## src/rtl/fc2_pkg.sv

```systemverilog
// fc2_pkg: shared constants and state encoding for the fc2 sequencer.
// FC2_ADDR_PIPE_EN adds one address register stage and lengthens the delays.
package fc2_pkg;

  localparam int IN_NUM  = 120;
  localparam int OUT_GRP = 7;

`ifdef FC2_ADDR_PIPE_EN
  localparam int CLR_DLY = 6;
  localparam int WR_DLY  = 10;
`else
  localparam int CLR_DLY = 5;
  localparam int WR_DLY  = 9;
`endif

  localparam int IDX_W  = $clog2(IN_NUM);
  localparam int GRP_W  = $clog2(OUT_GRP);
  localparam int ADDR_W = $clog2(IN_NUM * OUT_GRP);

  typedef enum logic [2:0] {
    ST_IDLE = 3'b001,
    ST_RUN  = 3'b010,
    ST_DONE = 3'b100
  } state_t;

endpackage

```

## src/rtl/fc2_ctrl_sig_delay.sv

```systemverilog
// sig_delay: reset-cleared shift register, DEPTH stages of WIDTH bits.
// Used to align raw controls with the datapath latency.
module sig_delay #(
  parameter int DEPTH = 1,
  parameter int WIDTH = 1
) (
  input  logic             clk,
  input  logic             rst,
  input  logic [WIDTH-1:0] d,
  output logic [WIDTH-1:0] q
);

  logic [WIDTH-1:0] sr [DEPTH];

  // shift one stage per cycle, clear everything on reset
  always_ff @(posedge clk or posedge rst) begin
    if (rst) begin
      for (int i = 0; i < DEPTH; i++)
        sr[i] <= '0;
    end else begin
      sr[0] <= d;
      for (int i = 1; i < DEPTH; i++)
        sr[i] <= sr[i-1];
    end
  end

  assign q = sr[DEPTH-1];

endmodule

```

## src/rtl/fc2_ctrl.sv

```systemverilog
// fc2_ctrl: 120->84 fully connected layer sequencer (7 groups of 12 PEs).
// Optional macro FC2_ADDR_PIPE_EN: extra address register stage.
module fc2_ctrl
  import fc2_pkg::*;
(
  input  logic       clk,
  input  logic       rst,
  input  logic       fc2_start,
  output logic       fc2_busy,
  output logic [6:0] f6_raddr,
  output logic [9:0] w6_raddr,
  output logic       fc2_clr,
  output logic       f7_wr_en,
  output logic [2:0] f7_waddr,
  output logic       fc2_done
);

  state_t state, state_nx;

  logic [IDX_W-1:0]  idx;
  logic [GRP_W-1:0]  grp;
  logic              idx_last;
  logic              grp_last;
  logic              busy;
  logic              raw_clr;
  logic              raw_wr;
  logic              raw_done;

  assign idx_last = (idx == IDX_W'(IN_NUM - 1));
  assign grp_last = (grp == GRP_W'(OUT_GRP - 1));

  // state register
  always_ff @(posedge clk or posedge rst) begin
    if (rst) state <= ST_IDLE;
    else     state <= state_nx;
  end

  // next state and raw control strobes
  always_comb begin
    state_nx = ST_IDLE;
    busy     = 1'b0;
    raw_clr  = 1'b0;
    raw_wr   = 1'b0;
    raw_done = 1'b0;
    case (state)
      ST_IDLE: begin
        if (fc2_start) state_nx = ST_RUN;
      end
      ST_RUN: begin
        busy     = 1'b1;
        raw_clr  = (idx == '0);
        raw_wr   = idx_last;
        state_nx = (idx_last && grp_last) ? ST_DONE : ST_RUN;
      end
      ST_DONE: begin
        busy     = 1'b1;
        raw_done = 1'b1;
        state_nx = ST_IDLE;
      end
      default: state_nx = ST_IDLE;
    endcase
  end

  assign fc2_busy = busy;

  // input index and group counters, parked at 0 outside RUN
  always_ff @(posedge clk or posedge rst) begin
    if (rst) begin
      idx <= '0;
      grp <= '0;
    end else if (state != ST_RUN) begin
      idx <= '0;
      grp <= '0;
    end else if (idx_last) begin
      idx <= '0;
      grp <= grp_last ? '0 : grp + 1'b1;
    end else begin
      idx <= idx + 1'b1;
    end
  end

  logic [ADDR_W-1:0] g_ext;
  logic [ADDR_W-1:0] prod;
  logic [ADDR_W-1:0] sum;

  // grp*119 from shifts; adding idx+grp then gives grp*120+idx
  assign g_ext = ADDR_W'(grp);
  assign prod  = (g_ext << 6) + (g_ext << 5) + (g_ext << 4)
               + (g_ext << 3) - g_ext;
  assign sum   = ADDR_W'(idx) + g_ext;

  logic [IDX_W-1:0]  s1_idx;
  logic [ADDR_W-1:0] s1_sum;
  logic [ADDR_W-1:0] s1_prod;
  logic [IDX_W-1:0]  s2_f6;
  logic [ADDR_W-1:0] s2_w6;

  // two-stage address pipeline
  always_ff @(posedge clk or posedge rst) begin
    if (rst) begin
      s1_idx  <= '0;
      s1_sum  <= '0;
      s1_prod <= '0;
      s2_f6   <= '0;
      s2_w6   <= '0;
    end else begin
      s1_idx  <= idx;
      s1_sum  <= sum;
      s1_prod <= prod;
      s2_f6   <= s1_idx;
      s2_w6   <= s1_sum + s1_prod;
    end
  end

`ifdef FC2_ADDR_PIPE_EN
  logic [IDX_W-1:0]  s3_f6;
  logic [ADDR_W-1:0] s3_w6;

  // extra output register for the address bus
  always_ff @(posedge clk or posedge rst) begin
    if (rst) begin
      s3_f6 <= '0;
      s3_w6 <= '0;
    end else begin
      s3_f6 <= s2_f6;
      s3_w6 <= s2_w6;
    end
  end

  assign f6_raddr = s3_f6;
  assign w6_raddr = s3_w6;
`else
  assign f6_raddr = s2_f6;
  assign w6_raddr = s2_w6;
`endif

  logic [GRP_W:0] wr_d;
  logic [GRP_W:0] wr_q;

  assign wr_d = {raw_wr, grp};

  sig_delay #(.DEPTH(CLR_DLY), .WIDTH(1)) u_clr_dly (
    .clk (clk),
    .rst (rst),
    .d   (raw_clr),
    .q   (fc2_clr)
  );

  sig_delay #(.DEPTH(WR_DLY), .WIDTH(GRP_W + 1)) u_wr_dly (
    .clk (clk),
    .rst (rst),
    .d   (wr_d),
    .q   (wr_q)
  );

  sig_delay #(.DEPTH(WR_DLY), .WIDTH(1)) u_done_dly (
    .clk (clk),
    .rst (rst),
    .d   (raw_done),
    .q   (fc2_done)
  );

  assign f7_wr_en = wr_q[GRP_W];
  assign f7_waddr = wr_q[GRP_W-1:0];

endmodule

```

## config.mk

```make
export PLATFORM = asap7
export DESIGN_NAME = fc2_ctrl
export DESIGN_NICKNAME = d
export VERILOG_FILES = /design/src/rtl/fc2_pkg.sv /design/src/rtl/fc2_ctrl_sig_delay.sv /design/src/rtl/fc2_ctrl.sv
export SDC_FILE = /design/constraint.sdc
export NUM_CORES = 1
export LEC_CHECK = 0
export BUFFER_PORTS_ARGS = -buffer_cell BUFx2_ASAP7_75t_R
export CORE_MARGIN = 1
export CORE_UTILIZATION = 50
export CORNER = BC
export CTS_CLUSTER_SIZE = 10
export DETAILED_ROUTE_END_ITERATION = 6
export PLACE_DENSITY_LB_ADDON = 0.25
export SLEW_MARGIN = 40
export SYNTH_ARGS = -nofsm -noshare
export SYNTH_HDL_FRONTEND = slang
export SYNTH_SLANG_ARGS = --single-unit
```

## constraint.sdc

```tcl
# times in ps, capacitances in fF
create_clock -name clk -period 245 [get_ports clk]
set_input_delay 12.25 -clock clk [delete_from_list [all_inputs] [get_ports clk]]
set_output_delay 12.25 -clock clk [all_outputs]
set_load 2 [all_outputs]
```

; ---- Yosys cells after proc, flatten, opt, wreduce, memory -nomap -nowiden
; Index checks and enable logic that the tools add are counted.
[classes]
add_sub_neg = 8
n_mul = 0
n_div = 0
n_lt_le_gt_ge = 0
n_eq_ne = 6
n_shift = 0
muxes = 12
bitwise = 0
reduce_logical = 4
[op_table]
columns = operator, count
row1 = 2-to-1 mux 7 bit, 2
row2 = 2-to-1 mux 3 bit, 4
row3 = adder 10 x 6 -> 10 bit, 1
row4 = adder 10 x 7 -> 10 bit, 1
row5 = adder 8 x 10 -> 10 bit, 1
row6 = adder 9 x 8 -> 10 bit, 1
row7 = subtractor 10 x 3 -> 10 bit, 1
row8 = adder 7 x 3 -> 8 bit, 1
row9 = adder 7 x 1 -> 7 bit (second input constant), 1
row10 = equality test 7 bit (second input constant), 1
row11 = logical NOT 7 bit, 1
row12 = equality test 3 bit (second input constant), 2
row13 = one-hot mux 3 bit (2 select lines), 1
row14 = 2-to-1 mux 1 bit, 4
row15 = adder 3 x 1 -> 3 bit (second input constant), 1
row16 = equality test 3 x 1 -> 1 bit (second input constant), 1
row17 = equality test 3 x 2 -> 1 bit (second input constant), 1
row18 = inequality test 3 x 2 -> 1 bit (second input constant), 1
row19 = 2-to-1 mux 2 bit, 1
row20 = nonzero test 2 bit, 1
row21 = OR reduction 2 bit, 1
row22 = logical AND 1 bit, 1
[word_totals]
regBits = 105
latch_bits = 0
ramBits = 0
mem_bits_ro = 0
input_bits = 3
out_inout_bits = 24
wordCells = 61
mem_count = 0

; ---- Depth between registers and ports, before layout
; Gate-level depths: netlist of run 1.
[logic_depth]
word_depth = 4
depth_mapped = 8
ltp_nobuf = 7

; ---- Hierarchy
; From an unflattened synthesis of run 1, not the netlist that was laid out.
[hier_totals]
hier_cells = 334
area_unflattened_um2 = 59.865
[modules_own_cells]
columns = mod, instances, cells_each, area_each_um2, seq_area_each_um2
row1 = fc2_ctrl, 1, 224, 36.625, 20.470
row2 = sig_delay (u_wr_dly), 1, 78, 16.680, 13.647
row3 = sig_delay (u_done_dly), 1, 20, 4.184, 3.412
row4 = sig_delay (u_clr_dly), 1, 12, 2.377, 1.895

; ---- Worst setup path after synthesis of run 1
; No wires, ideal clock.
[synth_timing]
path_type = reg-to-reg
start = register grp[1]
end = register s1_sum[6]
setup_ps = 14.7
t_arrival_ps = 207.9
required_time_ps = 230.3
slack_ps = 22.4
path_stages_with_launch = 9
path_buffers = 1
synth_period_minus_slack_ps = 222.6
path_cell_list = DFFASRHQNx1 > BUFx2 > INVx1 > FAx1 > INVx1 > FAx1 > OR3x1 > OR2x2 > XNOR2x2
[synth_between]
elab_chain_cells = 1
[synth_lines]
columns = item, line_no
row1 = start: declaration, fc2_ctrl.sv:21  ; logic [GRP_W-1:0] grp;
row2 = start signal: assignment, fc2_ctrl.sv:76  ; grp <= grp_last ? '0 : grp + 1'b1;
row3 = adder 7 x 3 -> 8 bit, fc2_ctrl.sv:90  ; assign sum = ADDR_W'(idx) + g_ext;
row4 = net sum[6], fc2_ctrl.sv:84  ; logic [ADDR_W-1:0] sum;
row5 = end signal: assignment, fc2_ctrl.sv:108  ; s1_sum <= sum;
row6 = end: declaration, fc2_ctrl.sv:93  ; logic [ADDR_W-1:0] s1_sum;
; The timed path passes the listed nets, and every way through them passes these cells.
; A chain may end at the register's enable or synchronous reset.

; ---- Worst setup path after layout of run 1
[layout_timing]
start = register idx[0]
end = register s1_sum[6]
[layout_between]
elab_chain_cells = 1
[layout_lines]
columns = item, line_no
row1 = start: declaration, fc2_ctrl.sv:20  ; logic [IDX_W-1:0] idx;
row2 = start signal: assignment, fc2_ctrl.sv:78  ; idx <= idx + 1'b1;
row3 = adder 7 x 3 -> 8 bit, fc2_ctrl.sv:90
row4 = net sum[6], fc2_ctrl.sv:84
; The timed path passes the listed nets, and every way through them passes these cells.

==> flow_metrics.tcl, run 1 <==
set metrics [dict create \
    outcome "finished, final reports clean" \
    hold_path.class "in -> reg" \
    crit_slowest_cell "DFFASRHQNx1" \
    cp_max_fo 6 \
    worst_slack_ps 31.0 \
    dr.pass1.iters 4 \
    die-area_um2 164 \
    regArea_um2 39.0 \
    root_buffer "BUFx4" \
    cp_data_arrival_time_ps 250 \
    cts_buffer_depth 2 \
    netlist_area_um2 58.5 \
    first_global_vias 2927 \
    hold_viol 0 \
    grt_setup_unrepaired "false" \
    timing.final.crit_period_ps 214 \
    critPathMaxStageDelay_ps 60 \
    drv_cap 0 \
    max-slew-margin-rel_pct 61.3 \
    cts_sinks 103 \
    core_area_um2 113 \
    cpMostUsedCell "FAx1" \
    overflow 0 \
    maxSlewViolCount 0 \
    viasPerCell 5.25 \
    drive_gt1_share_pct 23.9 \
    drc 0 \
    multi_input_area_um2 14.4 \
    clock_latency_ps 48 \
    vias 2942 \
    most-common-layout-cells "DFFASRHQNx1, TIEHIx1, INVx1" \
    crit_family "simple AND/OR/NAND/NOR gates" \
    required_ps 281 \
    ios 27 \
    cts_setup_buffers 0 \
    worst_slew_pin_slew_ps 124 \
    ir_drop_uv 5510 \
    cts_max_level 3 \
    syn_inst 340 \
    synth_area_leader_cell "DFFASRHQNx1" \
    wl_per_cell_um 1.28 \
    clkTransAtPathRegs_ps 21 \
    grt_start_max_net_pins 38 \
    fp-row-count 39 \
    ys_seq_area_share_pct 66.7 \
    setup_violations 0 \
    ys_types 31 \
    crit_chain "NOR2x1 > FAx1 > INVx1 > FAx1 > OR3x1 > OR2x2 > XNOR2x2" \
    layout.nets 484 \
    synth_area_leaders "DFFASRHQNx1, INVx1, XNOR2x2, XOR2x2, AND2x2" \
    worstSetupPathType "reg -> reg" \
    antenna_left 0 \
    cts_tree "built" \
    avgSynthCellArea_um2 0.172 \
    wl_um 717 \
    drtIter0Drc 85 \
    ys_ff_latch 103 \
    die_x_um 12.8 \
    fmax_mhz 4670 \
    period_share_pct 87.4 \
    grt_pass1_wl_um 1280 \
    numCtsBuffers 9 \
    skew_ps 3.41 \
    end_kind "register" \
    initial_core_util_pct 51.7 \
    diodes 0 \
    port_buffers 26 \
    gp_congestion 0.490 \
    final.fill_count 577 \
    fin_setup_tns_ps 0 \
    cts_hold_buf 3 \
    dpl.hpwl_um 525 \
    ys_warn_count 1 \
    syn_to_final_growth_pct 17.4 \
    p_leak_nw 27.8 \
    start_kind "register" \
    pre_cts_slack_ps 33.6 \
    cts_resized 0 \
    cp.buffers_inverters 1 \
    die_y_um 12.8 \
    synth_top_area_share_pct 66.7 \
    grt_usage_pct 5.91 \
    powerDensity_nw_per_um2 12300 \
]
[cells by family after synthesis]
group	Yosys count	share of synthesized area [%]
other	1	0.0748
and+or+nand+nor	73	11.3
AOI/OAI and AO/OA	25	5.11
DFF	103	66.7
buffers and inverters	108	8.57
xor gates and xnor gates	22	6.03
adders and majority gates	8	2.17
[registers in the layout, indices dropped and copies added, names as in the netlist, 7 cells and up]
register	cells
f6_raddr	7
idx	7
s1_idx	7
s1_prod	8
s1_sum	8
u_done_dly.sr	8
u_wr_dly.sr	32
w6_raddr	10
[per-layer routing]
metal,wire (um),global-route usage (%),up-vias
M5,18,2.18,0
M3,377,12.2,91
M2,267,12.5,1659
M4,53,2.23,21
M1,-,-,1171
M7,0,0,-
M6,0,0,0
[synth_stat cells (all sizes together)]
cell	number
OAI21	1
XOR2	11
AO211	1
AOI21	3
OA222	1
AO21	9
OR3	12
AOI22	1
OA211	2
AND3	12
MAJ	5
OR2	9
XNOR2	11
BUF	9
AO221	1
OR4	3
OA221	1
DFFASRHQN	103
AND2	16
OA21	4
OR5	1
INV	99
AND4	8
NAND2	5
OA22	1
NOR2	7
TIEHI	1
FA	3
[area by class of cell]
cell class,instances,area share (%)
tie,103,6.56
inverter,99,6.32
timing repair buffer,34,3.88
clock inverter,3,0.340
sequential,103,56.8
multi-input combinational,128,20.9
clock buffer,12,1.80
tap,78,3.31
[report_power, final]
part	switching [mW]	internal [mW]	leakage, nW
Combinational	0.0659	0.0445	16.4
Clock	0.194	0.124	1.09
Sequential	0.0178	0.402	10.3
Total	0.278	0.570	27.8
[metrics by stage]
stage	power [mW]	cells	hold WS (ps)	area (um^2)	util (%)
CTS	0.856	560	3.13	68.7	60.7
global placement	0.540	542	30.9	67.0	59.2
global route	0.882	560	2.11	68.7	60.7
floorplan	0.521	442	30.8	63.0	-
detailed placement	0.542	542	31.1	67.0	59.2
finish	0.848	560	3.72	68.7	60.7
[worst min-delay path, stage by stage]
cell and delay, ps:
BUFx2 10, BUFx2 12, AND4x1 24, NOR2x1 8
[worst paths after layout]
kind | from | to | slack, ps | depth (start not counted)
worst max-delay path | idx[0]$_DFF_PP0_ | s1_sum[6]$_DFF_PP0_ | 31 | 7
worst min-delay path | fc2_start | state[0]$_DFF_PP1_ | 4 | 4
worst max register to register | idx[0]$_DFF_PP0_ | s1_sum[6]$_DFF_PP0_ | 31 | 7
worst min register to register | u_wr_dly.sr[29]$_DFF_PP0_ | u_wr_dly.sr[25]$_DFF_PP0_ | 28 | 1
max in group asynchronous | rst | s1_sum[1]$_DFF_PP0_ | 157 | 5
min in group asynchronous | rst | u_wr_dly.q[3]$_DFF_PP0_ | 8 | 4
Note: power is estimated with default switching activity, not from simulation.
==> inputs of run 2 (changes only) <==
--- a/config.mk
+++ b/config.mk
@@ -5,12 +5,11 @@
 export SDC_FILE = /design/constraint.sdc
 export NUM_CORES = 1
 export LEC_CHECK = 0
-export BUFFER_PORTS_ARGS = -buffer_cell BUFx2_ASAP7_75t_R
-export CORE_MARGIN = 1
 export CORE_UTILIZATION = 50
 export CORNER = BC
 export CTS_CLUSTER_SIZE = 10
 export DETAILED_ROUTE_END_ITERATION = 6
+export DONT_BUFFER_PORTS = 1
 export PLACE_DENSITY_LB_ADDON = 0.25
 export SLEW_MARGIN = 40
 export SYNTH_ARGS = -nofsm -noshare
==> constraint.sdc (replaced) <==
# times in ps, capacitances in fF
create_clock -name clk -period 206 [get_ports clk]
set_input_delay 10.3 -clock clk [delete_from_list [all_inputs] [get_ports clk]]
set_output_delay 10.3 -clock clk [all_outputs]
set_load 2 [all_outputs]
==> run 2 against run 1 <==
  * Critical endpoint is now w6_raddr[8]$_DFF_PP0_
  * Design area down 0.42%
  * Fmax up 7.5%
  * Die area unchanged
  * Power up 21%
  * Largest cell class unchanged
  * First-iteration DRC count up 48%
  * Sequential share of layout area up 0.24 points
  * Clock power up 23%
  * Cell count down 1.4%
  * Register-to-register slack worse by 24 ps
  * Worst setup slack worse by 24 ps
  * Non-clock buffer count down 8
  * Critical path type unchanged
  * Hold slack better by 3.4 ps
==> flow_metrics.tcl, run 2 (same netlist as run 1, synthesis figures left out) <==
set metrics [dict create \
    outcome "finished, final reports clean" \
    largest_reg_flops 32 \
    cp_data_arrival_time_ps 243 \
    fin_setup_tns_ps 0 \
    fmax_mhz 5020 \
    root_buffer "BUFx4" \
    syn_to_final_growth_pct 16.9 \
    powerDensity_nw_per_um2 15000 \
    initial_core_util_pct 51.7 \
    grt_pass1_wl_um 1300 \
    skew_ps 3.75 \
    rrSetupSlack_ps 7 \
    grt_usage_pct 6.12 \
    hold_path.class "in -> async" \
    end_kind "register" \
    timing.rr.end "w6_raddr[8]$_DFF_PP0_" \
    wl_per_cell_um 1.38 \
    grt_start_max_net_pins 38 \
    gp_congestion 0.526 \
    layout.nets 476 \
    ir_drop_uv 5450 \
    required_ps 250 \
    core_area_um2 113 \
    fp-row-count 39 \
    most-common-layout-cells "DFFASRHQNx1, TIEHIx1, INVx1" \
    dpl.hpwl_um 558 \
    numCtsBuffers 9 \
    p_leak_nw 28.3 \
    vias 3067 \
    crit_slowest_cell "DFFASRHQNx1" \
    diodes 0 \
    hold_viol 0 \
    grt_setup_unrepaired "false" \
    drc 0 \
    cp.buffers_inverters 1 \
    final.fill_count 576 \
    die_y_um 12.8 \
    ff2ff_path_depth 7 \
    regArea_um2 39.0 \
    drive_gt1_share_pct 23.0 \
    period_share_pct 96.6 \
    viasPerCell 5.56 \
    antenna_left 0 \
    timing.final.crit_period_ps 199 \
    drv_cap 0 \
    critPathMaxStageDelay_ps 47 \
    cts_buffer_depth 2 \
    cp_max_fo 4 \
    overflow 0 \
    maxSlewViolCount 0 \
    finalPower_mw 1.03 \
    crit_chain "INVx1 > FAx1 > MAJx2 > OA221x2 > OR2x2 > AND4x1 > OR4x1" \
    port_buffers 0 \
    largest_register "u_wr_dly.sr" \
    first_global_vias 2931 \
    worst_slew_pin_slew_ps 66.5 \
    setup_violations 0 \
    multi_input_area_um2 14.4 \
    cts_sinks 103 \
    crit-reg2reg-launch "s1_sum[1]$_DFF_PP0_" \
    cts_max_level 3 \
    clkTransAtPathRegs_ps 22 \
    crit_family "simple AND/OR/NAND/NOR gates" \
    wl_um 760 \
    cts_tree "built" \
    start_kind "register" \
    drtIter0Drc 126 \
    worstSetupPathType "reg -> reg" \
    ios 27 \
    die-area_um2 164 \
    clock_latency_ps 49 \
    dr.pass1.iters 2 \
    max-slew-margin-rel_pct 79.2 \
    die_x_um 12.8 \
]
==> run 2: cell count changes in the layout (fill, tap and decap cells not counted), sizes merged <==
cell  previous run  this run
BUF             46        37
INV            102       103
==> run 2: worst max-delay path by stage <==
stage	endpoint	cells past startpoint	start	slack, ps
2_1_floorplan	s1_sum[6]$_DFF_PP0_	8	grp[0]$_DFFE_PP0P_	-0.5
3_3_place_gp	s1_sum[6]$_DFF_PP0_	7	idx[1]$_DFF_PP0_	12
3_5_place_dp	w6_raddr[8]$_DFF_PP0_	7	s1_prod[1]$_DFF_PP0_	8
4_1_cts	w6_raddr[8]$_DFF_PP0_	7	s1_prod[1]$_DFF_PP0_	4
5_1_grt	w6_raddr[8]$_DFF_PP0_	7	u_wr_dly.sr[32]$_DFF_PP0_	0.8
6_report	w6_raddr[8]$_DFF_PP0_	7	s1_sum[1]$_DFF_PP0_	7
==> run 2: final cells by class <==
cell class                      count  area share (%)
Multi-Input combinational cell    128            21.1
Clock inverter                      4           0.533
Timing Repair Buffer               26            3.26
Tap cell                           78            3.32
Sequential cell                   103            57.1
Clock buffer                       11            1.71
Inverter                           99            6.39
Tie cell                          103            6.59
==> run 2: metrics by stage <==
| stage | worst slack [ps] | area, um^2 | utilization [%] | cells | hold WS, ps |
|---|---|---|---|---|---|
| after floorplan | -0.458 | 63.1 | - | 442 | 30.1 |
| after global placement | 11.7 | 66.3 | 58.6 | 529 | 8.81 |
| after detailed placement | 8.22 | 66.3 | 58.6 | 529 | 9.79 |
| after CTS | 3.87 | 68.3 | 60.4 | 551 | 6.38 |
| after global routing | 0.827 | 68.4 | 60.5 | 552 | 7.61 |
| final | 6.98 | 68.4 | 60.5 | 552 | 7.15 |
==> run 2: report_power, final <==
group	total (mW)	switching (mW)	internal, mW	leakage [nW]
sequential	0.497	0.0194	0.478	10.3
clock	0.392	0.245	0.147	1.16
combinational	0.139	0.0831	0.0562	16.8
==> run 2: repair_timing <==
| item | CTS | global route |
|---|---|---|
| setup buffers | 0 | 1 |
| setup endpoints to repair | 0 | 1 |
| hold buffers | 7 | 0 |
| hold endpoints to repair | 105 | 0 |
| gates resized for setup | 0 | 0 |
==> run 2: worst min-delay path, delay by kind of cell <==
family	cells	cell delay, ps
buffers and inverters	5	68
==> run 2: metal layers <==
| layer | routed length [um] | vias up | part of all wire [%] | GRT usage (%) |
|---|---|---|---|---|
| M7 | 0 | - | 0 | 0 |
| M6 | 0 | 0 | 0 | 0 |
| M5 | 23 | 0 | 3.0 | 2.56 |
| M4 | 51 | 21 | 6.7 | 1.63 |
| M3 | 411 | 112 | 54 | 12.8 |
| M2 | 274 | 1779 | 36 | 13.1 |
| M1 | - | 1155 | - | - |
